File: config.mk
export PLATFORM = ihp-sg13g2
export DESIGN_NAME = multicycle_control_fsm_flat
export DESIGN_NICKNAME = d
export VERILOG_FILES = /design/src/rtl/multicycle_control_fsm_pkg.sv /design/src/rtl/multicycle_control_fsm_if.sv /design/src/rtl/multicycle_control_fsm_outdec.sv /design/src/rtl/multicycle_control_fsm.sv /design/src/flat_wrapper.sv
export SDC_FILE = /design/constraint.sdc
export NUM_CORES = 1
export LEC_CHECK = 0
export ABC_AREA = 1
export BUFFER_PORTS_ARGS = -buffer_cell sg13g2_buf_1
export CORE_MARGIN = 20
export CORE_UTILIZATION = 30
export CTS_CLUSTER_SIZE = 6
export DETAILED_ROUTE_END_ITERATION = 6
export SLEW_MARGIN = 10
export SYNTH_ARGS = -nofsm -noshare
export SYNTH_HDL_FRONTEND = slang
export SYNTH_SLANG_ARGS = --single-unit
File: constraint.sdc
create_clock -name clk -period 1 [get_ports clk]
set_clock_uncertainty 0.15 [all_clocks]
set_input_delay 0.15 -clock clk [delete_from_list [all_inputs] [get_ports clk]]
set_output_delay 0.15 -clock clk [all_outputs]
set_load 0.02 [all_outputs]
File: src/rtl/multicycle_control_fsm_pkg.sv
// Shared types and constants for the multicycle control sequencer.
// Honours BRANCH_EXT_EN (BNE/BLT/BGE decode); without it only BEQ branches.
package cpu_ctrl_pkg;

    localparam int unsigned STATE_W = 4;
    localparam int unsigned OP_W    = 6;

    typedef enum logic [STATE_W-1:0] {
        ST_FETCH    = 4'd0,
        ST_DECODE   = 4'd1,
        ST_MEM_ADDR = 4'd2,
        ST_MEM_RD   = 4'd3,
        ST_MEM_WB   = 4'd4,
        ST_MEM_WR   = 4'd5,
        ST_EXEC_R   = 4'd6,
        ST_R_WB     = 4'd7,
        ST_EXEC_I   = 4'd8,
        ST_I_WB     = 4'd9,
        ST_BRANCH   = 4'd10,
        ST_JUMP     = 4'd11
    } state_e;

    // Plain-vector state codes for the state register and decoders
    localparam logic [STATE_W-1:0] S_FETCH    = 4'(ST_FETCH);
    localparam logic [STATE_W-1:0] S_DECODE   = 4'(ST_DECODE);
    localparam logic [STATE_W-1:0] S_MEM_ADDR = 4'(ST_MEM_ADDR);
    localparam logic [STATE_W-1:0] S_MEM_RD   = 4'(ST_MEM_RD);
    localparam logic [STATE_W-1:0] S_MEM_WB   = 4'(ST_MEM_WB);
    localparam logic [STATE_W-1:0] S_MEM_WR   = 4'(ST_MEM_WR);
    localparam logic [STATE_W-1:0] S_EXEC_R   = 4'(ST_EXEC_R);
    localparam logic [STATE_W-1:0] S_R_WB     = 4'(ST_R_WB);
    localparam logic [STATE_W-1:0] S_EXEC_I   = 4'(ST_EXEC_I);
    localparam logic [STATE_W-1:0] S_I_WB     = 4'(ST_I_WB);
    localparam logic [STATE_W-1:0] S_BRANCH   = 4'(ST_BRANCH);
    localparam logic [STATE_W-1:0] S_JUMP     = 4'(ST_JUMP);

    localparam logic [OP_W-1:0] OP_RTYPE = 6'b000000;
    localparam logic [OP_W-1:0] OP_ADDI  = 6'b001000;
    localparam logic [OP_W-1:0] OP_SUBI  = 6'b001001;
    localparam logic [OP_W-1:0] OP_LWI   = 6'b001010;
    localparam logic [OP_W-1:0] OP_BEQ   = 6'b000100;
    localparam logic [OP_W-1:0] OP_BNE   = 6'b000001;
    localparam logic [OP_W-1:0] OP_BLT   = 6'b000011;
    localparam logic [OP_W-1:0] OP_BGE   = 6'b000101;
    localparam logic [OP_W-1:0] OP_J     = 6'b000010;
    localparam logic [OP_W-1:0] OP_LW    = 6'b100011;
    localparam logic [OP_W-1:0] OP_SW    = 6'b101011;
    localparam logic [OP_W-1:0] OP_NOP   = 6'b111111;

    typedef enum logic [1:0] {
        ALU_ADD  = 2'b00,
        ALU_SUB  = 2'b01,
        ALU_FUNC = 2'b10,
        ALU_SLT  = 2'b11
    } alu_op_e;

    typedef enum logic [1:0] {
        SRC_B_RT   = 2'b00,
        SRC_B_ONE  = 2'b01,
        SRC_B_IMM  = 2'b10,
        SRC_B_BOFF = 2'b11
    } src_b_e;

    typedef enum logic [1:0] {
        PC_SRC_ALU    = 2'b00,
        PC_SRC_ALUOUT = 2'b01,
        PC_SRC_JUMP   = 2'b10
    } pc_src_e;

    // Full set of datapath controls produced for one cycle
    typedef struct packed {
        logic       pc_write;
        logic       pc_write_cond;
        logic       branch_flip;
        logic       i_or_d;
        logic       mem_read;
        logic       mem_write;
        logic       ir_write;
        logic       reg_dst;
        logic       mem_to_reg;
        logic       reg_write;
        logic       alu_src_a;
        logic [1:0] alu_src_b;
        logic [1:0] alu_op;
        logic [1:0] pc_source;
        logic       instr_done;
        logic       illegal_op;
    } ctrl_t;

    function automatic logic is_branch_op(input logic [OP_W-1:0] op);
`ifdef BRANCH_EXT_EN
        return (op == OP_BEQ) || (op == OP_BNE) || (op == OP_BLT) || (op == OP_BGE);
`else
        return (op == OP_BEQ);
`endif
    endfunction

    function automatic logic is_known_op(input logic [OP_W-1:0] op);
        return (op == OP_RTYPE) || (op == OP_ADDI) || (op == OP_SUBI) ||
               (op == OP_LWI) || (op == OP_LW) || (op == OP_SW) ||
               (op == OP_J) || (op == OP_NOP) || is_branch_op(op);
    endfunction

endpackage

File: src/rtl/multicycle_control_fsm_if.sv
// Control bus between the multicycle sequencer (master) and the datapath (slave).
interface multicycle_control_fsm_if;

    logic [5:0] opcode;
    logic       mem_ready;
    logic       pc_write;
    logic       pc_write_cond;
    logic       branch_flip;
    logic       i_or_d;
    logic       mem_read;
    logic       mem_write;
    logic       ir_write;
    logic       reg_dst;
    logic       mem_to_reg;
    logic       reg_write;
    logic       alu_src_a;
    logic [1:0] alu_src_b;
    logic [1:0] alu_op;
    logic [1:0] pc_source;
    logic       instr_done;
    logic       illegal_op;
    logic [3:0] state;

    modport master (
        input  opcode, mem_ready,
        output pc_write, pc_write_cond, branch_flip, i_or_d,
               mem_read, mem_write, ir_write,
               reg_dst, mem_to_reg, reg_write,
               alu_src_a, alu_src_b, alu_op, pc_source,
               instr_done, illegal_op, state
    );

    modport slave (
        output opcode, mem_ready,
        input  pc_write, pc_write_cond, branch_flip, i_or_d,
               mem_read, mem_write, ir_write,
               reg_dst, mem_to_reg, reg_write,
               alu_src_a, alu_src_b, alu_op, pc_source,
               instr_done, illegal_op, state
    );

endinterface

File: src/rtl/multicycle_control_fsm_outdec.sv
// Combinational control decoder: (state, opcode, mem_ready) -> datapath controls.
// Honours BRANCH_EXT_EN for the BNE/BLT/BGE ALU op and branch_flip.
module mc_ctrl_outdec
    import cpu_ctrl_pkg::*;
(
    input  logic [STATE_W-1:0] state,
    input  logic [OP_W-1:0]    opcode,
    input  logic               mem_ready,
    output ctrl_t              ctrl
);

    always_comb begin
        ctrl = '0;
        case (state)
            S_FETCH: begin
                ctrl.mem_read  = 1'b1;
                ctrl.alu_src_b = SRC_B_ONE;
                ctrl.alu_op    = ALU_ADD;
                ctrl.pc_source = PC_SRC_ALU;
                // PC+1 and IR load only once the instruction word is on the bus
                ctrl.ir_write  = mem_ready;
                ctrl.pc_write  = mem_ready;
            end
            S_DECODE: begin
                ctrl.alu_src_b  = SRC_B_BOFF;
                ctrl.alu_op     = ALU_ADD;
                ctrl.illegal_op = !is_known_op(opcode);
                ctrl.instr_done = !is_known_op(opcode) || (opcode == OP_NOP);
            end
            S_MEM_ADDR: begin
                ctrl.alu_src_a = 1'b1;
                ctrl.alu_src_b = SRC_B_IMM;
                ctrl.alu_op    = ALU_ADD;
            end
            S_MEM_RD: begin
                ctrl.i_or_d   = 1'b1;
                ctrl.mem_read = 1'b1;
            end
            S_MEM_WB: begin
                ctrl.mem_to_reg = 1'b1;
                ctrl.reg_write  = 1'b1;
                ctrl.instr_done = 1'b1;
            end
            S_MEM_WR: begin
                ctrl.i_or_d     = 1'b1;
                ctrl.mem_write  = 1'b1;
                ctrl.instr_done = mem_ready;
            end
            S_EXEC_R: begin
                ctrl.alu_src_a = 1'b1;
                ctrl.alu_src_b = SRC_B_RT;
                ctrl.alu_op    = ALU_FUNC;
            end
            S_R_WB: begin
                ctrl.reg_dst    = 1'b1;
                ctrl.reg_write  = 1'b1;
                ctrl.instr_done = 1'b1;
            end
            S_EXEC_I: begin
                ctrl.alu_src_a = 1'b1;
                ctrl.alu_src_b = SRC_B_IMM;
                ctrl.alu_op    = (opcode == OP_SUBI) ? ALU_SUB : ALU_ADD;
            end
            S_I_WB: begin
                ctrl.reg_write  = 1'b1;
                ctrl.instr_done = 1'b1;
            end
            S_BRANCH: begin
                ctrl.alu_src_a     = 1'b1;
                ctrl.alu_src_b     = SRC_B_RT;
                ctrl.pc_write_cond = 1'b1;
                ctrl.pc_source     = PC_SRC_ALUOUT;
                ctrl.instr_done    = 1'b1;
`ifdef BRANCH_EXT_EN
                // BLT/BGE compare via SLT; BNE/BLT take the inverted zero test
                ctrl.alu_op      = ((opcode == OP_BLT) || (opcode == OP_BGE)) ? ALU_SLT : ALU_SUB;
                ctrl.branch_flip = (opcode == OP_BNE) || (opcode == OP_BLT);
`else
                ctrl.alu_op      = ALU_SUB;
                ctrl.branch_flip = 1'b0;
`endif
            end
            S_JUMP: begin
                ctrl.pc_write   = 1'b1;
                ctrl.pc_source  = PC_SRC_JUMP;
                ctrl.instr_done = 1'b1;
            end
            default: ctrl = '0;
        endcase
    end

endmodule

File: src/rtl/multicycle_control_fsm.sv
// Multicycle sequencer top: state register, next-state logic and reset gating.
// Honours BRANCH_EXT_EN (extended branch decode) through cpu_ctrl_pkg.
module multicycle_control_fsm
    import cpu_ctrl_pkg::*;
(
    input  logic                     clk,
    input  logic                     rst,
    multicycle_control_fsm_if.master bus
);

    logic [STATE_W-1:0] state_q;
    logic [STATE_W-1:0] state_d;
    ctrl_t              ctrl_dec;
    ctrl_t              ctrl;

    always_ff @(posedge clk) begin
        if (rst) begin
            state_q <= S_FETCH;
        end else begin
            state_q <= state_d;
        end
    end

    // Next state; unused codes fall back to FETCH
    always_comb begin
        state_d = S_FETCH;
        case (state_q)
            S_FETCH:  state_d = bus.mem_ready ? S_DECODE : S_FETCH;
            S_DECODE: begin
                if (bus.opcode == OP_RTYPE) begin
                    state_d = S_EXEC_R;
                end else if ((bus.opcode == OP_ADDI) || (bus.opcode == OP_SUBI) ||
                             (bus.opcode == OP_LWI)) begin
                    state_d = S_EXEC_I;
                end else if ((bus.opcode == OP_LW) || (bus.opcode == OP_SW)) begin
                    state_d = S_MEM_ADDR;
                end else if (is_branch_op(bus.opcode)) begin
                    state_d = S_BRANCH;
                end else if (bus.opcode == OP_J) begin
                    state_d = S_JUMP;
                end else begin
                    state_d = S_FETCH;
                end
            end
            S_MEM_ADDR: begin
                if (bus.opcode == OP_LW) begin
                    state_d = S_MEM_RD;
                end else if (bus.opcode == OP_SW) begin
                    state_d = S_MEM_WR;
                end else begin
                    state_d = S_FETCH;
                end
            end
            S_MEM_RD: state_d = bus.mem_ready ? S_MEM_WB : S_MEM_RD;
            S_MEM_WR: state_d = bus.mem_ready ? S_FETCH : S_MEM_WR;
            S_EXEC_R: state_d = S_R_WB;
            S_EXEC_I: state_d = S_I_WB;
            default:  state_d = S_FETCH;
        endcase
    end

    mc_ctrl_outdec u_outdec (
        .state     (state_q),
        .opcode    (bus.opcode),
        .mem_ready (bus.mem_ready),
        .ctrl      (ctrl_dec)
    );

    // Reset holds every strobe, select and the debug state at zero
    assign ctrl = rst ? '0 : ctrl_dec;

    assign bus.pc_write      = ctrl.pc_write;
    assign bus.pc_write_cond = ctrl.pc_write_cond;
    assign bus.branch_flip   = ctrl.branch_flip;
    assign bus.i_or_d        = ctrl.i_or_d;
    assign bus.mem_read      = ctrl.mem_read;
    assign bus.mem_write     = ctrl.mem_write;
    assign bus.ir_write      = ctrl.ir_write;
    assign bus.reg_dst       = ctrl.reg_dst;
    assign bus.mem_to_reg    = ctrl.mem_to_reg;
    assign bus.reg_write     = ctrl.reg_write;
    assign bus.alu_src_a     = ctrl.alu_src_a;
    assign bus.alu_src_b     = ctrl.alu_src_b;
    assign bus.alu_op        = ctrl.alu_op;
    assign bus.pc_source     = ctrl.pc_source;
    assign bus.instr_done    = ctrl.instr_done;
    assign bus.illegal_op    = ctrl.illegal_op;
    assign bus.state         = rst ? 4'd0 : state_q;

endmodule

File: src/flat_wrapper.sv
// flat-port wrapper written by rule: the top's interface ports become plain ports
module multicycle_control_fsm_flat import cpu_ctrl_pkg::*;
  (clk, rst, bus_opcode, bus_mem_ready, bus_pc_write, bus_pc_write_cond, bus_branch_flip, bus_i_or_d, bus_mem_read, bus_mem_write, bus_ir_write, bus_reg_dst, bus_mem_to_reg, bus_reg_write, bus_alu_src_a, bus_alu_src_b, bus_alu_op, bus_pc_source, bus_instr_done, bus_illegal_op, bus_state);
  multicycle_control_fsm_if bus_i ();
  input  logic clk;
  input  logic rst;
  input wire logic [$bits(bus_i.opcode)-1:0] bus_opcode;
  input wire logic [$bits(bus_i.mem_ready)-1:0] bus_mem_ready;
  output wire logic [$bits(bus_i.pc_write)-1:0] bus_pc_write;
  output wire logic [$bits(bus_i.pc_write_cond)-1:0] bus_pc_write_cond;
  output wire logic [$bits(bus_i.branch_flip)-1:0] bus_branch_flip;
  output wire logic [$bits(bus_i.i_or_d)-1:0] bus_i_or_d;
  output wire logic [$bits(bus_i.mem_read)-1:0] bus_mem_read;
  output wire logic [$bits(bus_i.mem_write)-1:0] bus_mem_write;
  output wire logic [$bits(bus_i.ir_write)-1:0] bus_ir_write;
  output wire logic [$bits(bus_i.reg_dst)-1:0] bus_reg_dst;
  output wire logic [$bits(bus_i.mem_to_reg)-1:0] bus_mem_to_reg;
  output wire logic [$bits(bus_i.reg_write)-1:0] bus_reg_write;
  output wire logic [$bits(bus_i.alu_src_a)-1:0] bus_alu_src_a;
  output wire logic [$bits(bus_i.alu_src_b)-1:0] bus_alu_src_b;
  output wire logic [$bits(bus_i.alu_op)-1:0] bus_alu_op;
  output wire logic [$bits(bus_i.pc_source)-1:0] bus_pc_source;
  output wire logic [$bits(bus_i.instr_done)-1:0] bus_instr_done;
  output wire logic [$bits(bus_i.illegal_op)-1:0] bus_illegal_op;
  output wire logic [$bits(bus_i.state)-1:0] bus_state;
  assign bus_i.opcode = bus_opcode;
  assign bus_i.mem_ready = bus_mem_ready;
  assign bus_pc_write = bus_i.pc_write;
  assign bus_pc_write_cond = bus_i.pc_write_cond;
  assign bus_branch_flip = bus_i.branch_flip;
  assign bus_i_or_d = bus_i.i_or_d;
  assign bus_mem_read = bus_i.mem_read;
  assign bus_mem_write = bus_i.mem_write;
  assign bus_ir_write = bus_i.ir_write;
  assign bus_reg_dst = bus_i.reg_dst;
  assign bus_mem_to_reg = bus_i.mem_to_reg;
  assign bus_reg_write = bus_i.reg_write;
  assign bus_alu_src_a = bus_i.alu_src_a;
  assign bus_alu_src_b = bus_i.alu_src_b;
  assign bus_alu_op = bus_i.alu_op;
  assign bus_pc_source = bus_i.pc_source;
  assign bus_instr_done = bus_i.instr_done;
  assign bus_illegal_op = bus_i.illegal_op;
  assign bus_state = bus_i.state;
  multicycle_control_fsm u_core (.clk(clk), .rst(rst), .bus(bus_i));
endmodule
==> metrics.md, run 1 <==
| Metric | Value |
|---|---|
| Status | `finished with violations` |
| Failing checks | `negative setup slack` |
| Vias in the first global route | `1029` |
| Worst stage delay on the critical path | `210 ps` |
| Clk buf depth | `2` |
| Yosys reg bits | `4` |
| Critical path endpoint category | `output pin` |
| Worst Tran Pin Value | `between 100 and 150 ps` |
| Clk pin slew, worst setup/hold paths | `roughly 30 ps` |
| Mapped Cells | `approximately 130` |
| First-pass GRT wire length | `just under 6000 microns` |
| Final WS setup | `-253 ps` |
| Die Wd | `104 microns` |
| Avg WL per Cell | `~18 microns` |
| H-Tree Level Count | `1` |
| Max Fclk | `approximately 0.8 GHz` |
| CP dominant cell by count | `buf_2` |
| Worst setup SP type | `flip-flop` |
| Worst Hold Class | `in2reg` |
| Worst-path fanout max | `5` |
| Yosys warnings | `1` |
| Max FFs per register | `4` |
| Core area | `roughly 3800 sq um` |
| Cells along the critical path | `nor2_2, buf_2, buf_1, nand2_2, a21oi_2, buf_2` |
| Tap Count | `0` |
| Initial Util | `0.319` |
| Routed vias | `~1.1k` |
| IO Pins | `32` |
| Gr usage total | `0.0472` |
| Final worst path period share | `1.25` |
| Area occupied by multi-input gates | `~960 sq um` |
| Diode count | `0` |
| Critical path type | `reg2out` |
| Die H | `between 100 and 150 microns` |
| # clock sinks | `4` |
| Distinct cells, synth | `23` |
| Post-DP HPWL | `slightly above 3000 microns` |
| Clk Latency, worst-skew pair | `around 130 ps` |
| Mapped Avg Cell Area | `9.54 sq um` |
| Design area | `about 2300 sq um` |
| Worst rel slew slack | `0.942` |
| Antenna Nets Post-Route | `0` |
| Starting DRT DRC Count | `a little over 80` |
| Max-fanout violation count | `0` |
| Clock buffer count from CTS | `3` |
| Leak | `around 120 nW` |
| Gpl congestion | `0.557` |
| Largest net degree at the start of global routing | `7` |
| Drt via density | `4.89` |
| Clk root buf | `buf_2` |
| Most flop-heavy register | `u_core.state_q` |
| Final TNS setup | `-3650 ps` |
| Storage cell area | `slightly above 200 sq um` |
| Final routed DRC violation total | `0` |
| Worst vdd ir | `between 2000 and 3000 uV` |
| Placed instance count | `roughly 210` |
| Dpl ws | `-193 ps` |
| Slowest CP cell | `dfrbpq_2` |
| Max capacitance violation total | `0` |
| Commonest cells after routing, fill and taps aside | `54 x buf_1, 24 x buf_2, 18 x nor2_1` |
| Metal4 WL | `around 270 microns` |
| Pwr dens | `about 210 nW/um^2` |
| Arrival @ worst endpoint | `approximately 950 ps` |
| Row count | `16` |
| Filler instances | `220` |
| Initial antenna violation count | `0` |
| Area delta synth->final | `88.0%` |
| PortBufs | `30` |
| Wire length on Metal2 | `approximately 2300 microns` |
| Final slew viol count | `0` |
| DP Area | `1830 sq um` |
| Synth Flop Type | `dfrbpq_1` |
| 1st-pass router iterations | `4` |
| Final Critical Period | `~1300 ps` |
| Final #Nets | `between 200 and 250` |
| Metal3 wire len | `approximately 1300 microns` |
| # hold bufs at CTS | `0` |
| Non-filler cells, final | `221` |
| RSZ-0062 raised after global routing | `yes` |
| Overall power | `between 0.4 and 0.5 mW` |
| Die area | `between 10000 and 15000 sq um` |
| Setup Viol. Count Final | `23` |
| Core Util, Final | `0.599` |
| Mapped cell area | `roughly 1200 sq um` |
| Final hold violations | `0` |
| Commonest non-fill, non-tap cell in the layout | `buf_1` |
| Fin Hold WS | `around 270 ps` |
| Crit path required time | `~700 ps` |
| Share of post-route cells with drive strength above 1 | `0.416` |
| Biggest regs | `u_core.state_q (4)` |
| Routed WL | `about 3900 microns` |
| CTS tree | `done` |
| Sequential fraction of the synthesis area | `0.160` |
| Grt ovf | `0` |
## cell families (layout without fill, tap and decap cells)
family / Yosys count / after routing / share of synthesized area
AND/OR/NAND/NOR: 91 / 91 / 0.634
flip-flops: 4 / 4 / 0.160
buffers and inverters: 23 / 113 / 0.134
other: 2 / 5 / 0.0119
AO/OA/AOI/OAI: 8 / 8 / 0.0594
## synthesized netlist by cell type (3+ instances only)
master,count,area [sq um]
a21oi_1,4,36.3
nand3_1,8,72.6
dfrbpq_1,4,196
nor2_1,28,203
nand2_1,25,181
nor3_1,8,72.6
inv_2,3,21.8
nand2_2,5,54.4
o21ai_1,4,36.3
nand2b_1,3,27.2
nor2_2,5,54.4
inv_1,15,81.6
## layer usage
metal	global-route usage	share of wire
Metal2	0.139	0.59
Metal3	0.0591	0.34
Metal4	0.00228	0.068
Metal5	0	0
## final timing paths
path,from,depth (start not counted),slack (ps),to
setup / recovery,u_core.state_q[2]$_SDFF_PP0_,6,-250,bus_alu_src_b[1]
setup reg to reg,u_core.state_q[2]$_SDFF_PP0_,7,-130,u_core.state_q[1]$_SDFF_PP0_
hold reg to reg,u_core.state_q[3]$_SDFF_PP0_,6,390,u_core.state_q[1]$_SDFF_PP0_
hold / removal,bus_mem_ready,5,270,u_core.state_q[2]$_SDFF_PP0_
## worst max-delay path: cells and delay by family, from the launching register on
| kind | cells | cell delay [ps] |
|---|---|---|
| AO/OA/AOI/OAI | 1 | 90 |
| AND/OR/NAND/NOR | 2 | 240 |
| buffers and inverters | 3 | 290 |
| flip-flops | 1 | 210 |
## what timing repair did
action / CTS / global route
setup endpoints to repair: 23 / 26
gates resized for setup: 41 / 26
pin swaps: 6 / 10
hold endpoints to repair: 0 / 0
setup buffers: 6 / 8
## power breakdown
part           switching, mW  internal (mW)
clock                 0.0354         0.0583
sequential           0.00402          0.222
combinational         0.0833         0.0734
total                  0.123          0.354
## area by class of cell
cell class | count | area share
Multi-Input combinational cell | 99 | 0.418
Timing Repair Buffer | 90 | 0.404
Sequential cell | 4 | 0.0885
Inverter | 20 | 0.0617
Tie cell | 5 | 0.0158
Clock buffer | 3 | 0.0119
Power figures use the tool's default switching activity.
==> run 2: changes to the inputs <==
--- a/config.mk
+++ b/config.mk
@@ -9,9 +9,9 @@
 export BUFFER_PORTS_ARGS = -buffer_cell sg13g2_buf_1
 export CORE_MARGIN = 20
 export CORE_UTILIZATION = 30
+export CTS_BUF_LIST = sg13g2_buf_4
 export CTS_CLUSTER_SIZE = 6
 export DETAILED_ROUTE_END_ITERATION = 6
-export SLEW_MARGIN = 10
 export SYNTH_ARGS = -nofsm -noshare
 export SYNTH_HDL_FRONTEND = slang
 export SYNTH_SLANG_ARGS = --single-unit
==> run 2 against run 1 <==
The run still ends with negative setup slack unresolved. Count of clock-buffer cells in the layout stayed put. Global-route usage up 0.058 points. Power increased by 12%. Highest routed layer unchanged. Non-clock buffer count is 3 lower. Combinational power rose by 3%. Fmax up 0.56%.
==> metrics.md, run 2 (synthesis gave the netlist of run 1 again) <==
| Metric | Value |
|---|---|
| Status | `finished with violations` |
| Failing checks | `negative setup slack` |
| Setup Viol. Count Final | `24` |
| Core Util, Final | `0.607` |
| PortBufs | `30` |
| Critical path type | `reg2out` |
| Clk root buf | `buf_4` |
| Gpl congestion | `0.557` |
| Final hold violations | `0` |
| Commonest non-fill, non-tap cell in the layout | `buf_1` |
| Biggest regs | `u_core.state_q (4)` |
| Max-fanout violation count | `0` |
| Avg WL per Cell | `approximately 18 microns` |
| Worst setup SP type | `flip-flop` |
| Max Fclk | `0.802 GHz` |
| 1st-pass router iterations | `4` |
| Antenna Nets Post-Route | `0` |
| Row count | `16` |
| Worst vdd ir | `between 4000 and 5000 uV` |
| Worst Hold Class | `in2reg` |
| Diode count | `0` |
| Worst-path fanout max | `5` |
| Pwr dens | `roughly 230 nW/um^2` |
| Tap Count | `0` |
| Routed WL | `3870 microns` |
| Starting DRT DRC Count | `between 90 and 100` |
| Clk Latency, worst-skew pair | `approximately 150 ps` |
| IO Pins | `32` |
| CTS tree | `done` |
| Crit path required time | `approximately 700 ps` |
| Metal4 WL | `between 150 and 200 microns` |
| First-pass GRT wire length | `~5900 microns` |
| Clock buffer count from CTS | `3` |
| RSZ-0062 raised after global routing | `yes` |
| Wire length on Metal2 | `around 2400 microns` |
| WHS Path Cells | `5` |
| Clk pin slew, worst setup/hold paths | `around 30 ps` |
| DP Area | `1830 sq um` |
| Die area | `between 10000 and 15000 sq um` |
| Final Critical Period | `around 1200 ps` |
| Overall power | `approximately 0.53 mW` |
| Clk buf depth | `2` |
| Critical path endpoint category | `output pin` |
| Leak | `115 nW` |
| Vias in the first global route | `just over 1k` |
| Die Wd | `104 microns` |
| Core area | `3830 sq um` |
| Arrival @ worst endpoint | `roughly 950 ps` |
| Worst rel slew slack | `0.943` |
| Post-DP HPWL | `3060 microns` |
| Grt ovf | `0` |
| Design area | `roughly 2300 sq um` |
| Final WS setup | `-246 ps` |
| Share of post-route cells with drive strength above 1 | `0.468` |
| Gr usage total | `0.0478` |
| Final #Nets | `229` |
| Drt via density | `~5` |
| Initial Util | `0.319` |
| # clock sinks | `4` |
| Worst Tran Pin Value | `about 140 ps` |
| Metal3 wire len | `1330 microns` |
| Final routed DRC violation total | `0` |
| Commonest cells after routing, fill and taps aside | `47 x buf_1, 24 x buf_2, 18 x nor2_2, 17 x nand2_2` |
| Fin Hold WS | `272 ps` |
| Reg2reg path depth | `8` |
| Max FFs per register | `4` |
| Area delta synth->final | `90.5%` |
| # hold bufs at CTS | `0` |
| Max capacitance violation total | `0` |
| Final worst path period share | `1.25` |
| Final slew viol count | `0` |
| Die H | `104 microns` |
| Final TNS setup | `-3620 ps` |
| Largest net degree at the start of global routing | `7` |
| Routed vias | `about 1.1k` |
| H-Tree Level Count | `1` |
| Initial antenna violation count | `0` |
| Most flop-heavy register | `u_core.state_q` |
-- run 2: cell types whose count changed in the layout (fill, tap and decap cells not counted), moves of 2 or more --
cell / change
nor2_2: +3
nor2_1: -3
buf_4: +3
buf_1: -7
inv_2: +2
nand2_1: -2
nand2_2: +2
-- run 2: timing repair --
action,CTS,global route
setup buffers,6,6
resized for setup,44,33
pin swaps,6,13
hold endpoints to repair,0,0
endpoints found under the setup margin,25,26
-- run 2: cell type report --
type                            instances  area [sq um]
Inverter                               20           140
Fill cell                             221          1510
Sequential cell                         4           203
Multi-Input combinational cell         99           976
Clock buffer                            3          43.5
Tie cell                                5          36.3
Timing Repair Buffer                   87           927
-- run 2: critical path, cell delays in order (launching register included) --
cell	delay [ps]
dfrbpq_2	220
inv_2	50
nor3_2	120
nand2_2	70
nand2b_1	100
nor2_2	60
nand2_2	60
nand2_2	50
buf_8	70
-- run 2: per-layer routing --
layer   up-vias  share of wire  track usage
Metal1      577              -            -
Metal2      473           0.61        0.142
Metal3       38           0.34       0.0591
Metal4        0          0.048      0.00228
Metal5        -              0            0
-- run 2: power by group --
part | internal (mW) | switching, mW
sequential | 0.222 | 0.00347
clock | 0.109 | 0.0379
combinational | 0.0764 | 0.0851
total | 0.407 | 0.127
-- run 2: final timing paths --
kind	start	to	slack [ps]
setup / recovery	u_core.state_q[0]$_SDFF_PP0_	bus_instr_done	-250
hold / removal	bus_opcode[3]	u_core.state_q[1]$_SDFF_PP0_	270
setup reg to reg	u_core.state_q[2]$_SDFF_PP0_	u_core.state_q[3]$_SDFF_PP0_	-90
hold reg to reg	u_core.state_q[3]$_SDFF_PP0_	u_core.state_q[0]$_SDFF_PP0_	390
-- run 2: metrics by stage --
stage	setup WS, ps	std cells
floorplan	-183	131
global placement	-149	207
detailed placement	-193	207
CTS	-246	215
global route	-315	218
finish	-246	218
==> run 3: changes to the inputs <==
--- a/config.mk
+++ b/config.mk
@@ -6,7 +6,9 @@
 export NUM_CORES = 1
 export LEC_CHECK = 0
 export ABC_AREA = 1
+export ABC_CLOCK_PERIOD_IN_PS = 1200
 export BUFFER_PORTS_ARGS = -buffer_cell sg13g2_buf_1
+export CAP_MARGIN = 40
 export CORE_MARGIN = 20
 export CORE_UTILIZATION = 30
 export CTS_BUF_LIST = sg13g2_buf_4
==> constraint.sdc (replaced) <==
create_clock -name clk -period 1.2 [get_ports clk]
set_clock_uncertainty 0.15 [all_clocks]
set_input_delay 0.18 -clock clk [delete_from_list [all_inputs] [get_ports clk]]
set_output_delay 0.18 -clock clk [all_outputs]
set_load 0.02 [all_outputs]
==> run 3 against run 2 <==
The flow still finishes with violations (negative setup slack). Count of clock-buffer cells in the layout did not move. Combinational power shrank 28%. Die area is the same. Power decreased by 19%. Sequential share of layout area increased by 0.64 points. Non-clock buffer count shrank 10. Worst setup slack better by 110 ps. Via count is 1.1% lower. Global-route usage increased by 0.21 points. Critical path depth is the same. Cell area fell by 6.9%. Register-to-register slack gained 50 ps.
==> metrics.md, run 3 (synthesis gave the netlist of run 1 again) <==
| Metric | Value |
|---|---|
| 1st-pass router iterations | `4` |
| Design area | `approximately 2200 sq um` |
| Max capacitance violation total | `0` |
| Worst Hold Class | `in2reg` |
| Pwr dens | `about 200 nW/um^2` |
| Dpl ws | `-29.2 ps` |
| Max-fanout violation count | `0` |
| Die Wd | `just over 100 microns` |
| H-Tree Level Count | `1` |
| Gr usage total | `0.0500` |
| Commonest cells after routing, fill and taps aside | `48 x buf_1, 19 x nand2_1, 18 x nor2_2, 15 x nor2_1, 15 x buf_2` |
| Setup slack, reg-to-reg | `-40 ps` |
| Setup Viol. Count Final | `14` |
| Clk pin slew, worst setup/hold paths | `around 30 ps` |
| WHS Path Cells | `6` |
| Final #Nets | `about 220` |
| Worst rel slew slack | `0.930` |
| Core area | `around 3800 sq um` |
| Final hold violations | `0` |
| Final WS setup | `-135 ps` |
| Post-DP HPWL | `3100 microns` |
| Clock buffer count from CTS | `3` |
| Max FFs per register | `4` |
| CP dominant cell by count | `nand2_1` |
| Worst stage delay on the critical path | `around 220 ps` |
| Starting DRT DRC Count | `around 130` |
| Grt ovf | `0` |
| Worst setup SP type | `flip-flop` |
| RSZ-0062 raised after global routing | `yes` |
| Area delta synth->final | `77.4%` |
| DP Area | `~1600 sq um` |
| Filler instances | `225` |
| Diode count | `0` |
| First-pass GRT wire length | `just over 6000 microns` |
| Drt via density | `5.17` |
| Share of post-route cells with drive strength above 1 | `0.385` |
| Worst-path fanout max | `5` |
| Die area | `~11000 sq um` |
| Critical path endpoint category | `output pin` |
| # hold bufs at CTS | `0` |
| Routed vias | `about 1.1k` |
| Initial Util | `0.319` |
| Clk root buf | `buf_4` |
| Slowest CP cell | `dfrbpq_2` |
| Status | `finished with violations` |
| Final routed DRC violation total | `0` |
| Worst r2r src | `u_core.state_q[2]$_SDFF_PP0_` |
| IO Pins | `32` |
| Clk Latency, worst-skew pair | `150 ps` |
| Hold Path Origin | `bus_opcode[1]` |
| Final worst path period share | `1.11` |
| Fin Hold WS | `between 200 and 300 ps` |
| Endpoint, Worst Hold | `u_core.state_q[3]$_SDFF_PP0_` |
| Critical path type | `reg2out` |
| Tap Count | `0` |
| Antenna Nets Post-Route | `0` |
| Leak | `roughly 120 nW` |
| Final Critical Period | `1330 ps` |
| Worst Tran Pin Value | `approximately 180 ps` |
| Clk buf depth | `2` |
| Commonest non-fill, non-tap cell in the layout | `buf_1` |
| Biggest regs | `u_core.state_q (4)` |
| Reg2reg path depth | `11` |
| # clock sinks | `4` |
| CTS tree | `done` |
| Largest net degree at the start of global routing | `7` |
| Initial antenna violation count | `0` |
| Failing checks | `negative setup slack` |
| Gpl congestion | `around 0.55` |
| Final slew viol count | `0` |
| Routed WL | `4110 microns` |
| Die H | `~100 microns` |
| Avg WL per Cell | `roughly 20 microns` |
| Cells along the critical path | `inv_1, nor3_2, nand2_1, nand2b_1, nor2_2, nand2_2, nand2_1, buf_2` |
| End of the worst register-to-register path | `u_core.state_q[2]$_SDFF_PP0_` |
| Worst vdd ir | `slightly above 2000 uV` |
| Arrival @ worst endpoint | `1000 ps` |
| Crit path required time | `~870 ps` |
| Most flop-heavy register | `u_core.state_q` |
| Max Fclk | `approximately 0.75 GHz` |
| PortBufs | `30` |
| Vias in the first global route | `997` |
| Row count | `16` |
## run 3: cell count changes in the layout (fill, tap and decap cells not counted), sizes merged
cell / delta
buf: -10
## run 3: where the power goes
group	total (mW)	internal (mW)	switching [mW]
Clock	0.126	0.0906	0.0350
Sequential	0.188	0.185	0.00280
Combinational	0.116	0.0494	0.0669
Total	0.430	0.325	0.105
## run 3: how the worst max path moves through the flow
stage               slack (ps)  cells after the start                          from              to
CTS                       -120                      8  u_core.state_q[1]$_SDFF_PP0_  bus_instr_done
global route              -190                      8  u_core.state_q[1]$_SDFF_PP0_  bus_instr_done
detailed placement         -30                      8                           rst  bus_instr_done
global placement            -8                      6  u_core.state_q[1]$_SDFF_PP0_   bus_alu_op[0]
finish                    -130                      8  u_core.state_q[0]$_SDFF_PP0_  bus_instr_done
floorplan                  -30                      6  u_core.state_q[2]$_SDFF_PP0_    bus_pc_write
## run 3: final cells by class
type | count | area, sq um | share of cell area
multi-input cells | 99 | 929 | 0.429
inverters | 20 | 149 | 0.0687
tie cells | 5 | 36.3 | 0.0168
flip-flops and latches | 4 | 203 | 0.0938
repair buffers | 77 | 806 | 0.372
clock buffers | 3 | 43.5 | 0.0201
## run 3: critical path: cells and delay by family, from the launching register on
kind,cells,cell delay (ps)
DFF,1,220
buffers and inverters,2,150
and+or+nand+nor,6,480
## run 3: metal layers
layer	vias up	routed length, microns	global-route usage
Metal5	-	0	0
Metal4	0	106	0
Metal3	32	1520	0.0622
Metal2	489	2490	0.150
Metal1	555	-	-
## run 3: through the flow
step	power [mW]	setup TNS [ps]	util	cells
global route	0.450	-1880	0.565	208
detailed placement	0.279	-46.2	0.423	183
finish	0.430	-839	0.565	208
global placement	0.277	-13.4	0.423	183
CTS	0.416	-573	0.491	198
floorplan	0.243	-32.3	-	131
## run 3: timing repair
| item | in CTS | in global routing |
|---|---|---|
| setup buffers | 12 | 14 |
| setup endpoints to repair | 16 | 19 |
| resized for setup | 36 | 35 |
| cloned | 0 | 0 |
| pin swaps | 6 | 13 |
